This run uses the IHP SG13G2 PDK with a modified .lib file. The gates' delay, capacitance and power values were changed, so the results differ from those of the original IHP SG13G2. The other PDK files (.lef, .gds, wire RC) are unchanged.

==> config.mk <==
export PLATFORM = ihp-sg13g2
export DESIGN_NAME = draw_layer_arbiter
export DESIGN_NICKNAME = d
export VERILOG_FILES = /design/src/rtl/draw_layer_arbiter.sv
export SDC_FILE = /design/constraint.sdc
export NUM_CORES = 1
export LEC_CHECK = 0
export ABC_AREA = 1
export ABC_CLOCK_PERIOD_IN_PS = 1800
export BUFFER_PORTS_ARGS = -buffer_cell sg13g2_buf_2
export CAP_MARGIN = 20
export CORE_MARGIN = 20
export CORE_UTILIZATION = 45
export CTS_BUF_LIST = sg13g2_buf_8
export DETAILED_ROUTE_END_ITERATION = 7
export LIB_FILES = /design/modified/sg13g2_stdcell_typ_1p20V_25C.lib
export PLACE_DENSITY_LB_ADDON = 0.3
export SYNTH_ARGS = -nofsm -noshare
export SYNTH_HDL_FRONTEND = slang
export SYNTH_SLANG_ARGS = --single-unit
export TNS_END_PERCENT = 50
==> constraint.sdc <==
create_clock -name CLK -period 1.8 [get_ports CLK]
set_input_delay 0.18 -clock CLK [delete_from_list [all_inputs] [get_ports CLK]]
set_output_delay 0.18 -clock CLK [all_outputs]
set_load 0.1 [all_outputs]
==> src/rtl/draw_layer_arbiter.sv <==
// draw_layer_arbiter
// Priority compositor for the VGA object drawers. Picks the highest-priority
// enabled drawer each pixel and registers its colour. Also accumulates, per
// frame, which layers the player layer overlapped. Layer enable masks take
// effect only on frame boundaries.
module draw_layer_arbiter #(
  parameter int unsigned N_LAYERS   = 4,
  parameter int unsigned PLAYER_IDX = 0,
  parameter logic [7:0]  BG_RGB     = 8'h00,
  localparam int unsigned IW = (N_LAYERS > 1) ? $clog2(N_LAYERS) : 1
) (
  input  logic                    CLK,
  input  logic                    RESETn,
  input  logic                    startOfFrame,
  input  logic [N_LAYERS-1:0]     draw_req,
  input  logic [8*N_LAYERS-1:0]   rgb_in,
  input  logic [N_LAYERS-1:0]     layer_en_next,
  input  logic                    layer_en_load,
  output logic [7:0]              mVGA_RGB,
  output logic                    drawing_request,
  output logic [IW-1:0]           winner_idx,
  output logic [N_LAYERS-1:0]     collision,
  output logic                    collision_valid
);

  // Every layer except the player can be hit by the player.
  localparam logic [N_LAYERS-1:0] NP_MASK =
    ~({{(N_LAYERS-1){1'b0}}, 1'b1} << PLAYER_IDX);

  typedef enum logic [0:0] {
    WAIT_SOF = 1'b0,
    RUN      = 1'b1
  } state_t;

  state_t              state_q;
  logic [N_LAYERS-1:0] active_q;
  logic [N_LAYERS-1:0] pend_q;
  logic [N_LAYERS-1:0] accum_q;
  logic [N_LAYERS-1:0] coll_q;
  logic                coll_valid_q;
  logic [7:0]          rgb_q;
  logic                dreq_q;
  logic [IW-1:0]       win_q;

  logic [N_LAYERS-1:0] eff_s;
  logic [N_LAYERS-1:0] hit_s;
  logic [N_LAYERS-1:0] sof_mask_s;
  logic [IW-1:0]       win_s;
  logic [7:0]          rgb_sel_s;
  logic                any_s;

  // Effective requests, priority winner (lowest index), collision hits and
  // the mask that becomes active at a frame start.
  always_comb begin
    eff_s = draw_req & active_q;
    win_s = {IW{1'b0}};
    for (int k = N_LAYERS - 1; k >= 0; k--) begin
      win_s = eff_s[k] ? IW'(k) : win_s;
    end
    any_s     = |eff_s;
    rgb_sel_s = rgb_in[{win_s, 3'b000} +: 8];
    hit_s     = eff_s & {N_LAYERS{eff_s[PLAYER_IDX]}} & NP_MASK;
    if (layer_en_load) begin
      sof_mask_s = layer_en_next;
    end else begin
      sof_mask_s = pend_q;
    end
  end

  // Frame FSM, mask staging, pixel output and collision accumulation.
  always_ff @(posedge CLK or negedge RESETn) begin
    if (!RESETn) begin
      state_q      <= WAIT_SOF;
      active_q     <= {N_LAYERS{1'b1}};
      pend_q       <= {N_LAYERS{1'b1}};
      accum_q      <= {N_LAYERS{1'b0}};
      coll_q       <= {N_LAYERS{1'b0}};
      coll_valid_q <= 1'b0;
      rgb_q        <= BG_RGB;
      dreq_q       <= 1'b0;
      win_q        <= {IW{1'b0}};
    end else begin
      if (layer_en_load) begin
        pend_q <= layer_en_next;
      end
      if (startOfFrame) begin
        active_q <= sof_mask_s;
      end
      case (state_q)
        WAIT_SOF: begin
          // Outputs keep their reset values until the first frame starts.
          coll_valid_q <= 1'b0;
          if (startOfFrame) begin
            state_q <= RUN;
            accum_q <= {N_LAYERS{1'b0}};
          end
        end
        RUN: begin
          rgb_q  <= any_s ? rgb_sel_s : BG_RGB;
          dreq_q <= any_s;
          win_q  <= win_s;
          if (startOfFrame) begin
            // The SOF pixel belongs to the new frame.
            coll_q       <= accum_q;
            accum_q      <= hit_s;
            coll_valid_q <= 1'b1;
          end else begin
            accum_q      <= accum_q | hit_s;
            coll_valid_q <= 1'b0;
          end
        end
        default: begin
          state_q <= WAIT_SOF;
        end
      endcase
    end
  end

  assign mVGA_RGB        = rgb_q;
  assign drawing_request = dreq_q;
  assign winner_idx      = win_q;
  assign collision       = coll_q;
  assign collision_valid = coll_valid_q;

endmodule

==> ihp-sg13g2_excerpts/config.mk <==
# Excerpt of ihp-sg13g2/config.mk
# A value set with ?= is a default, which the design's own settings replace.
export DONT_USE_CELLS += \
sg13g2_lgcp_1 \
sg13g2_sighold \
sg13g2_slgcp_1 \
sg13g2_dfrbp_2
export CORE_MARGIN ?= 17.5
export PLACE_DENSITY ?= 0.65
export MIN_ROUTING_LAYER    ?= Metal2
export MAX_ROUTING_LAYER    ?= Metal5
==> ihp-sg13g2_excerpts/tech.lef <==
# Excerpt of ihp-sg13g2/lef/sg13g2_tech.lef
LAYER Metal2
  TYPE ROUTING ;
  DIRECTION VERTICAL ;
  PITCH 0.48 ;
  WIDTH 0.20 ;
END Metal2
LAYER Metal3
  TYPE ROUTING ;
  DIRECTION HORIZONTAL ;
  PITCH 0.42 ;
  WIDTH 0.20 ;
END Metal3
LAYER Metal4
  TYPE ROUTING ;
  DIRECTION VERTICAL ;
  PITCH 0.48 ;
  WIDTH 0.20 ;
END Metal4
LAYER Metal5
  TYPE ROUTING ;
  DIRECTION HORIZONTAL ;
  PITCH 0.42 ;
  WIDTH 0.20 ;
END Metal5
# Excerpt of ihp-sg13g2/lef/sg13g2_stdcell.lef
SITE CoreSite
  CLASS CORE ;
  SIZE 0.48 BY 3.78 ;
END CoreSite
==> ihp-sg13g2_excerpts/setRC.tcl <==
# Excerpt of ihp-sg13g2/setRC.tcl
# kohm/um and pF/um, for estimates until the routed wires are extracted.
set_layer_rc -layer Metal2 -resistance 2.53519E-03 -capacitance 1.69121E-04
set_layer_rc -layer Metal3 -resistance 1.54329E-03 -capacitance 1.82832E-04
set_layer_rc -layer Metal4 -resistance 6.31424E-04 -capacitance 1.66454E-04
set_layer_rc -layer Metal5 -resistance 6.84051E-04 -capacitance 8.57431E-05
set_wire_rc -signal -resistance 2.07259E-03 -capacitance 1.73072E-04
set_wire_rc -clock -resistance 2.48603E-03 -capacitance 1.44812E-04
==> ihp-sg13g2_excerpts/modified/cells.lib <==
/* modified .lib: these are not the original PDK's values */
/* Excerpt of the modified library that the flow read. It holds, for a selection of cell families,
   the type with the most instances after synthesis (run 1). It also covers part of the worst setup
   path after synthesis (run 1). Some of that path's arcs have their delay table, with only the
   index points near the path's slews and loads. Of an arc's conditions, only those that set its
   delay on the path are kept. Further tables are examples, with their first few index points only.
   Everything else is left out. */
/* /design/modified/sg13g2_stdcell_typ_1p20V_25C.lib (modified) */
library (sg13g2_stdcell_typ_1p20V_25C) {
  delay_model : table_lookup;
  capacitive_load_unit (1,pf);
  leakage_power_unit : "1pW";
  time_unit : "1ns";
  voltage_unit : "1V";
  nom_voltage : 1.2;
  power_lut_template (POWER_7x7ds1) {
    variable_1 : input_transition_time;
    variable_2 : total_output_net_capacitance;
  }
  lu_table_template (TIMING_DELAY_7x7ds1) {
    variable_1 : input_net_transition;
    variable_2 : total_output_net_capacitance;
  }
  power_lut_template (passive_POWER_7x1ds1) {
    variable_1 : input_transition_time;
  }
  cell (sg13g2_a21o_1) {
    area : 12.7008;
    cell_leakage_power : 90.2287;
    pin (X) {
      direction : "output";
      function : "((A1*A2)+B1)";
      timing () {
        related_pin : "A2";
        timing_sense : positive_unate;
        timing_type : combinational;
        when : "!B1";
        cell_rise (TIMING_DELAY_7x7ds1) {
          index_1 ("0.174, 0.3294, 0.6408");
          index_2 ("0.001, 0.0234");
          values ( \
            "0.120845, 0.182135", \
            "0.151955, 0.214919", \
            "0.197264, 0.264601" \
          );
        }
      }
    }
    pin (A1) {
      direction : "input";
      capacitance : 0.0032611;
    }
    pin (A2) {
      direction : "input";
      capacitance : 0.00336881;
    }
    pin (B1) {
      direction : "input";
      capacitance : 0.00315796;
    }
  }
  cell (sg13g2_buf_1) {
    area : 7.2576;
    cell_leakage_power : 40.8173;
    pin (X) {
      direction : "output";
      function : "A";
      timing () {
        related_pin : "A";
        timing_sense : positive_unate;
        timing_type : combinational;
        cell_rise (TIMING_DELAY_7x7ds1) {
          index_1 ("0.0186, 0.0966");
          index_2 ("0.001, 0.0234");
          values ( \
            "0.0318086, 0.0738016", \
            "0.0531036, 0.0955059" \
          );
        }
      }
    }
    pin (A) {
      direction : "input";
      capacitance : 0.00269343;
    }
  }
  cell (sg13g2_dfrbpq_1) {
    area : 48.9888;
    cell_leakage_power : 331.835;
    pin (Q) {
      direction : "output";
      function : "IQ";
      timing () {
        related_pin : "CLK";
        timing_sense : non_unate;
        timing_type : rising_edge;
        cell_rise (TIMING_DELAY_7x7ds1) {
          index_1 ("0.0186, 0.0966");
          index_2 ("0.0648, 0.108");
          values ( \
            "0.292966, 0.396967", \
            "0.325942, 0.430012" \
          );
        }
      }
    }
    pin (CLK) {
      direction : "input";
      capacitance : 0.00329592;
      internal_power () {
        rise_power (passive_POWER_7x1ds1) {
          index_1 ("0.0186, 0.0966");
          values ( \
            "0.00850604, 0.00820859" \
          );
        }
      }
    }
    pin (D) {
      direction : "input";
      capacitance : 0.00168935;
    }
    pin (RESET_B) {
      direction : "input";
      capacitance : 0.00605313;
    }
    ff (IQ,IQN) {
      clear : "RESET_B'";
      clocked_on : "CLK";
      next_state : "D";
    }
  }
  cell (sg13g2_inv_1) {
    area : 5.4432;
    cell_leakage_power : 31.5016;
    pin (Y) {
      direction : "output";
      function : "!(A)";
      timing () {
        related_pin : "A";
        timing_sense : negative_unate;
        timing_type : combinational;
        cell_rise (TIMING_DELAY_7x7ds1) {
          index_1 ("0.0186, 0.0966");
          index_2 ("0.001, 0.0234, 0.039");
          values ( \
            "0.0111049, 0.0458443, 0.069194", \
            "0.02151, 0.0687847, 0.0930647" \
          );
        }
      }
    }
    pin (A) {
      direction : "input";
      capacitance : 0.00395708;
    }
  }
  cell (sg13g2_mux2_1) {
    area : 18.144;
    cell_leakage_power : 118.243;
    pin (X) {
      direction : "output";
      function : "(!S*A0)+(S*A1)";
      timing () {
        related_pin : "A0";
        timing_sense : positive_unate;
        timing_type : combinational;
        cell_rise (TIMING_DELAY_7x7ds1) {
          index_1 ("0.0186, 0.0966");
          index_2 ("0.001, 0.0234, 0.039");
          values ( \
            "0.049768, 0.0942547, 0.122218", \
            "0.0721395, 0.116836, 0.14486" \
          );
        }
      }
    }
    pin (A0) {
      direction : "input";
      capacitance : 0.00275274;
    }
    pin (A1) {
      direction : "input";
      capacitance : 0.00285576;
    }
    pin (S) {
      direction : "input";
      capacitance : 0.00499981;
    }
  }
  cell (sg13g2_nand3_1) {
    area : 9.072;
    cell_leakage_power : 35.7458;
    pin (Y) {
      direction : "output";
      function : "!(A*B*C)";
      timing () {
        related_pin : "A";
        timing_sense : negative_unate;
        timing_type : combinational;
        cell_rise (TIMING_DELAY_7x7ds1) {
          index_1 ("0.0186, 0.0966, 0.174");
          index_2 ("0.001, 0.0234");
          values ( \
            "0.0158835, 0.0554201", \
            "0.0305624, 0.0820682", \
            "0.0378464, 0.103244" \
          );
        }
      }
      internal_power () {
        related_pin : "C";
        rise_power (POWER_7x7ds1) {
          index_1 ("0.0186, 0.0966");
          index_2 ("0.001, 0.0234, 0.039");
          values ( \
            "0.00223524, 0.00224656, 0.00220891", \
            "0.00203345, 0.00214516, 0.00213965" \
          );
        }
      }
    }
    pin (A) {
      direction : "input";
      capacitance : 0.00319654;
    }
    pin (B) {
      direction : "input";
      capacitance : 0.00334053;
    }
    pin (C) {
      direction : "input";
      capacitance : 0.00330688;
    }
  }
  cell (sg13g2_o21ai_1) {
    area : 9.072;
    cell_leakage_power : 68.3856;
    pin (Y) {
      direction : "output";
      function : "!((A1+A2)*B1)";
      timing () {
        related_pin : "A1";
        timing_sense : negative_unate;
        timing_type : combinational;
        cell_rise (TIMING_DELAY_7x7ds1) {
          index_1 ("0.0186, 0.0966");
          index_2 ("0.001, 0.0234");
          values ( \
            "0.0407733, 0.136412", \
            "0.0581625, 0.15618" \
          );
        }
      }
      internal_power () {
        related_pin : "B1";
        rise_power (POWER_7x7ds1) {
          index_1 ("0.0186, 0.0966, 0.174");
          index_2 ("0.001, 0.0234");
          values ( \
            "0.00134639, 0.00175468", \
            "0.00122446, 0.00156704", \
            "0.00134234, 0.00145203" \
          );
        }
      }
    }
    pin (A1) {
      direction : "input";
      capacitance : 0.00343898;
    }
    pin (A2) {
      direction : "input";
      capacitance : 0.00340741;
    }
    pin (B1) {
      direction : "input";
      capacitance : 0.00327382;
    }
  }
  cell (sg13g2_tielo) {
    area : 7.2576;
    cell_leakage_power : 30.6594;
    pin (L_LO) {
      direction : "output";
      function : "0";
    }
  }
}
(results with the modified .lib)
======== Use of the excerpt's cells after synthesis (run 1) ========
cells by type
  cell                          number  area (sq um)
  nand3_1                       41      372.0
  dfrbpq_1                      27      1322.7
  o21ai_1                       14      127.0
  inv_1                         9       49.0
  buf_1                         4       29.0
  mux2_1                        3       54.4
  a21o_1                        1       12.7
  tielo                         1       7.3
  types not in the excerpt (6)  62      537.1
  all cells                     162     2511.1

======== Worst setup path after synthesis (run 1), arc by arc ========
No wires, ideal clock.
start of the path
  path kind ............................... register to register
  launch clock arrival .................... 0.0000 ns
arcs
  cell      arc       edge in and out  input transition (ns)  load capacitance (pF)  arc delay (ns)
  dfrbpq_1  CLK to Q  rise to rise     0.0000                 0.1034                 0.3781
  a21o_1    A2 to X   rise to rise     0.3688                 0.0017                 0.1596
end of the path
  arrival time ............................ 0.5377 ns
  data required time ...................... 1.6976 ns
  setup slack ............................. 1.1600 ns

(results with the modified .lib)
==> impl_metrics.toml, run 1 <==
[die]
io_pins = 60
coreArea_um2 = 5343
fp.dieH_um = 114.7
dieArea_um2 = 13160
die_x_um = 114.7
start_util_pct = 46.99
rows = 19
tap_cells = 0

[worst_setup_path]
r2r_end = "mVGA_RGB[1]$_DFFE_PN0P_"
worstSetupEndpointType = "flop"
path_common_cell = "nand2_2"
path_max_fanout = 8
cp_top_family = "buffers and inverters"
cp.arrival_ns = 0.82
cp_slowest_cell = "dfrbpq_1"
crit_chain = "inv_4 > nand2_2 > inv_2 > nand2_2 > nand2_2 > nand2_2 > buf_1 > buf_1 > nand2_2 > nand3_1 > nand3_1 > nand2_1"
r2r_slack_ns = 0.98
worst_ep_required_time_ns = 1.79
start_kind = "flop"
slowest_delay_ns = 0.17
cp_num_buf_inv = 4
r2r_cells = 12
crit_type = "reg2reg"
reg2reg_from = "active_q[3]$_DFFE_PN1P_"

[clock_tree]
clk_pin_slew_worst_paths_ns = 0.02
cts.path.max_buffers = 2
post_cts_resize_count = 0
postCtsHoldBufs = 0
clkSinkCount = 27
cts_tree = "built"
htree_num_levels = 2
root_buffer = "buf_8"
clkLatencyLatePin_ns = 0.09
cts_buffers = 5
cts_setup_buffers = 0

[pwr]
p_per_area_nw_per_um2 = 460.6
p_leak_uw = 0.07752
seq_power_share_pct = 49.1
swShare_pct = 33.85
p_switching_uw = 497.9
peakVddDrop_mv = 8.105
clkPwrFrac_pct = 22.1
p_comb_share_pct = 28.8
p_int_uw = 972.8

[timing]
drv_fanout = 0
rsz0062_at_grt = "false"
finalSetupTns_ns = 0
relSlewSlack_pct = 93.78
setup_viol = 0
slew_violations = 0
finalClockSkew_ns = 0.0004244
period_minus_slack_ns = 0.8234
finalCritPeriodShare_pct = 45.75
worst_slew_pin_slew_ns = 0.1559
finalHoldViolCount = 0
timing.fmax_mhz = 1214
hold_slack_ns = 0.1954

[logic_synthesis]
synthMuxAreaShare_pct = 2.168
syn_area_per_cell_um2 = 15.50
synthXorXnorAreaFrac_pct = 0
synthMostInstantiatedCell = "nand3_1"
netlist_area_um2 = 2511
synth_common_cells = "41 x nand3_1, 39 x nand2_1, 27 x dfrbpq_1"
ys.warnings.count = 1
yosys.area_share.simple_pct = 33.89
synthFlopType = "dfrbpq_1"
ys_ff_latch = 27
syn_inst = 162
seq_area_frac_synth_pct = 52.67
synth_top_area_share_pct = 52.67
yosysTopAreaCell = "dfrbpq_1"
syn_nets = 206
yosys-top-cells-area = "dfrbpq_1 53%, nand3_1 15%, nand2_1 11%"
ys_types = 14
synth_compound_area_share_pct = 5.564
synth_comb_area_leader = "simple AND/OR/NAND/NOR gates"

[job]
maxCapViolCount = 0

[finish]
drive_above_1_share_pct = 36.05
n_antenna_cell = 0
fillCellCount = 306
nets = 278
area_growth_pct = 27.17

[routing]
metal3_length_um = 2578
via_per_inst = 5.223
dr.pass1.iters = 4
drt_iter0_markers = 43
wl_metal2_um = 2657
drt-total-wl_um = 5288
wl_per_cell_um = 22.70
ant_nets = 0
wl_metal4_um = 51
vias = 1217
drc_errors = 0

[global_route]
track_usage_pct = 5.822
grt_max_degree = 9
grt_overflow_total = 0
antenna_found_initial = 0
grt_first_pass_wirelength_um = 8272
first_global_vias = 1347

[place]
dp_hpwl_um = 4467
numPortBuffers = 58
place.gp.congestion = 0.6082

[hold_path]
min_to = "pend_q[3]$_DFF_PN1_"
min_from = "layer_en_next[3]"
holdPathStages = 2
hold_path.class = "in2reg"

[run_status]
status = "completed"
==> through the flow <==
step | cell area [um2] | power, uW | util, % | worst slack, ns | cells
2_1_floorplan | 2511 | 1042 | - | 1.160 | 162
3_3_place_gp | 3070 | 1149 | 57.45 | 0.9769 | 227
3_5_place_dp | 3070 | 1153 | 57.45 | 0.9508 | 227
4_1_cts | 3193 | 1483 | 59.76 | 0.9800 | 233
5_1_grt | 3193 | 1533 | 59.76 | 0.9296 | 233
6_report | 3193 | 1471 | 59.76 | 0.9766 | 233
==> cells by family after synthesis <==
family	count (synthesis)
buffers and inverters	18
AO/OA/AOI/OAI	15
flip-flops	27
multiplexers	3
other	1
AND/OR/NAND/NOR	98
==> layer usage <==
| layer | share of wire [%] | vias to the layer above | global-route usage [%] |
|---|---|---|---|
| Metal5 | 0 | - | 0 |
| Metal4 | 0.96 | 0 | 0 |
| Metal3 | 49 | 15 | 10.10 |
| Metal2 | 50 | 503 | 13.57 |
| Metal1 | - | 699 | - |
==> cells in the final DEF (no fill, tap or decap), drive strengths merged <==
master / Yosys / final
a21o: 1 / 1
o21ai: 14 / 14
nand2: 57 / 57
buf: 6 / 76
inv: 12 / 13
tielo: 1 / 1
dfrbpq: 27 / 27
nand3: 41 / 41
mux2: 3 / 3
==> power by group through the flow <==
| stage | clock, uW | combinational, uW | sequential (uW) |
|---|---|---|---|
| after floorplan | 0 | 128 | 915 |
| after global placement | 0 | 425 | 724 |
| after detailed placement | 0 | 426 | 727 |
| after CTS | 332 | 428 | 724 |
| after global routing | 352 | 453 | 728 |
| final | 325 | 423 | 722 |
==> how the worst max path moves through the flow <==
stage	start	end	cells past startpoint
detailed placement	draw_req[2]	mVGA_RGB[1]$_DFFE_PN0P_	11
CTS	active_q[3]$_DFFE_PN1P_	mVGA_RGB[1]$_DFFE_PN0P_	12
floorplan	drawing_request$_DFFE_PN0P_	drawing_request$_DFFE_PN0P_	1
global route	active_q[3]$_DFFE_PN1P_	mVGA_RGB[1]$_DFFE_PN0P_	12
global placement	draw_req[2]	mVGA_RGB[1]$_DFFE_PN0P_	11
finish	active_q[3]$_DFFE_PN1P_	mVGA_RGB[1]$_DFFE_PN0P_	12
==> cell type report <==
class	instances	area [um2]	share of cell area (%)
clock buffer	5	117.9	3.693
inverter	12	74.39	2.330
sequential	27	1323	41.42
multi-input combinational	116	1045	32.73
tie	1	7.258	0.2273
timing repair buffer	71	620.5	19.43
clock inverter	1	5.443	0.1705
==> flip-flops by register name, summed over array words and instances, names as in the netlist <==
signal,count
drawing_request,1
accum_q,3
collision,3
active_q,4
winner_idx,2
mVGA_RGB,8
state_q,1
pend_q,4
collision_valid,1
No activity file was read; power rests on OpenSTA's default activity.
==> inputs of run 2 (changes only) <==
--- a/config.mk
+++ b/config.mk
@@ -6,7 +6,7 @@
 export NUM_CORES = 1
 export LEC_CHECK = 0
 export ABC_AREA = 1
-export ABC_CLOCK_PERIOD_IN_PS = 1800
+export ABC_CLOCK_PERIOD_IN_PS = 800
 export BUFFER_PORTS_ARGS = -buffer_cell sg13g2_buf_2
 export CAP_MARGIN = 20
 export CORE_MARGIN = 20
==> constraint.sdc (replaced) <==
create_clock -name CLK -period 0.8 [get_ports CLK]
set_input_delay 0.08 -clock CLK [delete_from_list [all_inputs] [get_ports CLK]]
set_output_delay 0.08 -clock CLK [all_outputs]
set_load 0.1 [all_outputs]
(results with the modified .lib)
==> run 2 against run 1 <==
Against the previous run: combinational power grew 130%; register-to-register slack lost 0.92 ns; final cell count is 0.86% higher; non-clock buffer count increased by 2; wire length grew 4.8%; clock-buffer cell count unchanged; setup slack got worse by 0.92 ns; via count grew 4.9%; first-iteration DRC count increased by 58%; clock skew is essentially flat; highest routed layer unchanged.
==> impl_metrics.toml, run 2 (synthesis results as in run 1) <==
[hold_path]
hold_path.class = "in2reg"

[global_route]
grt_overflow_total = 0
grt_max_degree = 9
antenna_found_initial = 0
track_usage_pct = 6.057
first_global_vias = 1346
grt_first_pass_wirelength_um = 8445

[routing]
metal3_length_um = 2693
wl_metal2_um = 2747
wl_metal4_um = 99
drc_errors = 0
ant_nets = 0
drt_iter0_markers = 68
dr.pass1.iters = 4
wl_per_cell_um = 23.57
drt-total-wl_um = 5540
vias = 1277
via_per_inst = 5.434

[pwr]
power_uw = 3332
seq_power_share_pct = 48.8
peakVddDrop_mv = 9.448
swShare_pct = 33.91
p_leak_uw = 0.07744
p_comb_share_pct = 29.3
p_switching_uw = 1130
p_per_area_nw_per_um2 = 1032
p_int_uw = 2202
clkPwrFrac_pct = 21.9

[finish]
multiInputGateArea_um2 = 1045
mostFrequentLayoutCells = "60 x buf_2, 41 x nand3_1, 39 x nand2_1"
final_common_cell = "buf_2"
nets = 280
regArea_um2 = 1323
drive_above_1_share_pct = 37.02
fillCellCount = 305
area_growth_pct = 28.54
largest_reg_flops = 8
n_antenna_cell = 0
design_area_um2 = 3228

[timing]
finalCritPeriodShare_pct = 93.04
timing.fmax_mhz = 1344
worst_slew_pin_slew_ns = 0.1447
drv_fanout = 0
finalSetupTns_ns = 0
rsz0062_at_grt = "false"
finalHoldViolCount = 0
slew_violations = 0
period_minus_slack_ns = 0.7443
hold_slack_ns = 0.09598
setup_viol = 0
finalClockSkew_ns = 0.0005968
relSlewSlack_pct = 94.23

[die]
start_util_pct = 46.99
fp.dieH_um = 114.7
coreArea_um2 = 5343
io_pins = 60
tap_cells = 0
die_x_um = 114.7
rows = 19
dieArea_um2 = 13160

[place]
numPortBuffers = 58
place_area_um2 = 3103
dp_hpwl_um = 4663
place.gp.congestion = 0.6012

[clock_tree]
clk_pin_slew_worst_paths_ns = 0.02
postCtsHoldBufs = 0
htree_num_levels = 2
cts_buffers = 5
clkSinkCount = 27
cts.path.max_buffers = 2
root_buffer = "buf_8"
clkLatencyLatePin_ns = 0.09
cts_tree = "built"

[worst_setup_path]
crit_type = "reg2reg"
start_kind = "flop"
cp.arrival_ns = 0.74
path_max_fanout = 8
r2r_slack_ns = 0.06
worstSetupEndpointType = "flop"
worst_ep_required_time_ns = 0.79

[job]
maxCapViolCount = 0

[run_status]
status = "completed"
==> run 2: cell count changes in the layout (fill, tap and decap cells not counted), sizes merged <==
cell / change
buf: +2
==> run 2: path summary, 6_finish.rpt <==
path | startpoint | to | cells past startpoint
max in group asynchronous | RESETn | active_q[0]$_DFFE_PN1P_ | 2
min | layer_en_next[0] | pend_q[0]$_DFF_PN1_ | 2
min reg2reg | mVGA_RGB[5]$_DFFE_PN0P_ | mVGA_RGB[5]$_DFFE_PN0P_ | 2
max reg2reg | active_q[3]$_DFFE_PN1P_ | mVGA_RGB[0]$_DFFE_PN0P_ | 12
min in group asynchronous | RESETn | collision[1]$_DFFE_PN0P_ | 1
max | active_q[3]$_DFFE_PN1P_ | mVGA_RGB[0]$_DFFE_PN0P_ | 12
==> run 2: area by class of cell <==
class	count	area share (%)
inverters	12	2.305
multi-input cells	116	32.38
clock inverters	1	0.1686
clock buffers	5	3.654
flip-flops and latches	27	40.98
tie cells	1	0.2248
repair buffers	73	20.29
==> run 2: repair_timing <==
| item | 4_1_cts | 5_1_grt |
|---|---|---|
| setup endpoints to repair | 0 | 4 |
| setup buffers | 0 | 0 |
| gates resized for setup | 0 | 1 |
==> run 2: routing by layer <==
| metal | share of wire, % | up-vias | track usage, % |
|---|---|---|---|
| Metal2 | 50 | 549 | 14.14 |
| Metal1 | - | 706 | - |
| Metal3 | 49 | 22 | 10.50 |
| Metal4 | 1.8 | 0 | 0 |
| Metal5 | 0 | - | 0 |
==> run 2: worst max-delay path: stages (launching register included) <==
cell,delay [ns]
dfrbpq_1,0.17
inv_4,0.02
nand2_2,0.04
inv_2,0.02
nand2_2,0.02
nand2_2,0.03
nand2_2,0.08
buf_8,0.07
buf_2,0.08
nand2_1,0.03
nand3_1,0.05
nand3_1,0.03
nand2_1,0.03
==> run 2: power groups by stage <==
stage	Sequential, uW	Combinational, uW	Clock, uW
floorplan	2060	287	0
finish	1630	975	730
CTS	1630	979	752
detailed placement	1640	977	0
global route	1640	1040	798
global placement	1630	968	0
==> run 2: metrics by stage <==
stage / std cells / utilization [%] / setup slack, ns
finish: 235 / 60.41 / 0.05569
floorplan: 162 / - / 0.1600
detailed placement: 229 / 58.06 / 0.02295
CTS: 235 / 60.37 / 0.02402
global route: 235 / 60.41 / 0.008318
global placement: 228 / 57.93 / 0.1359
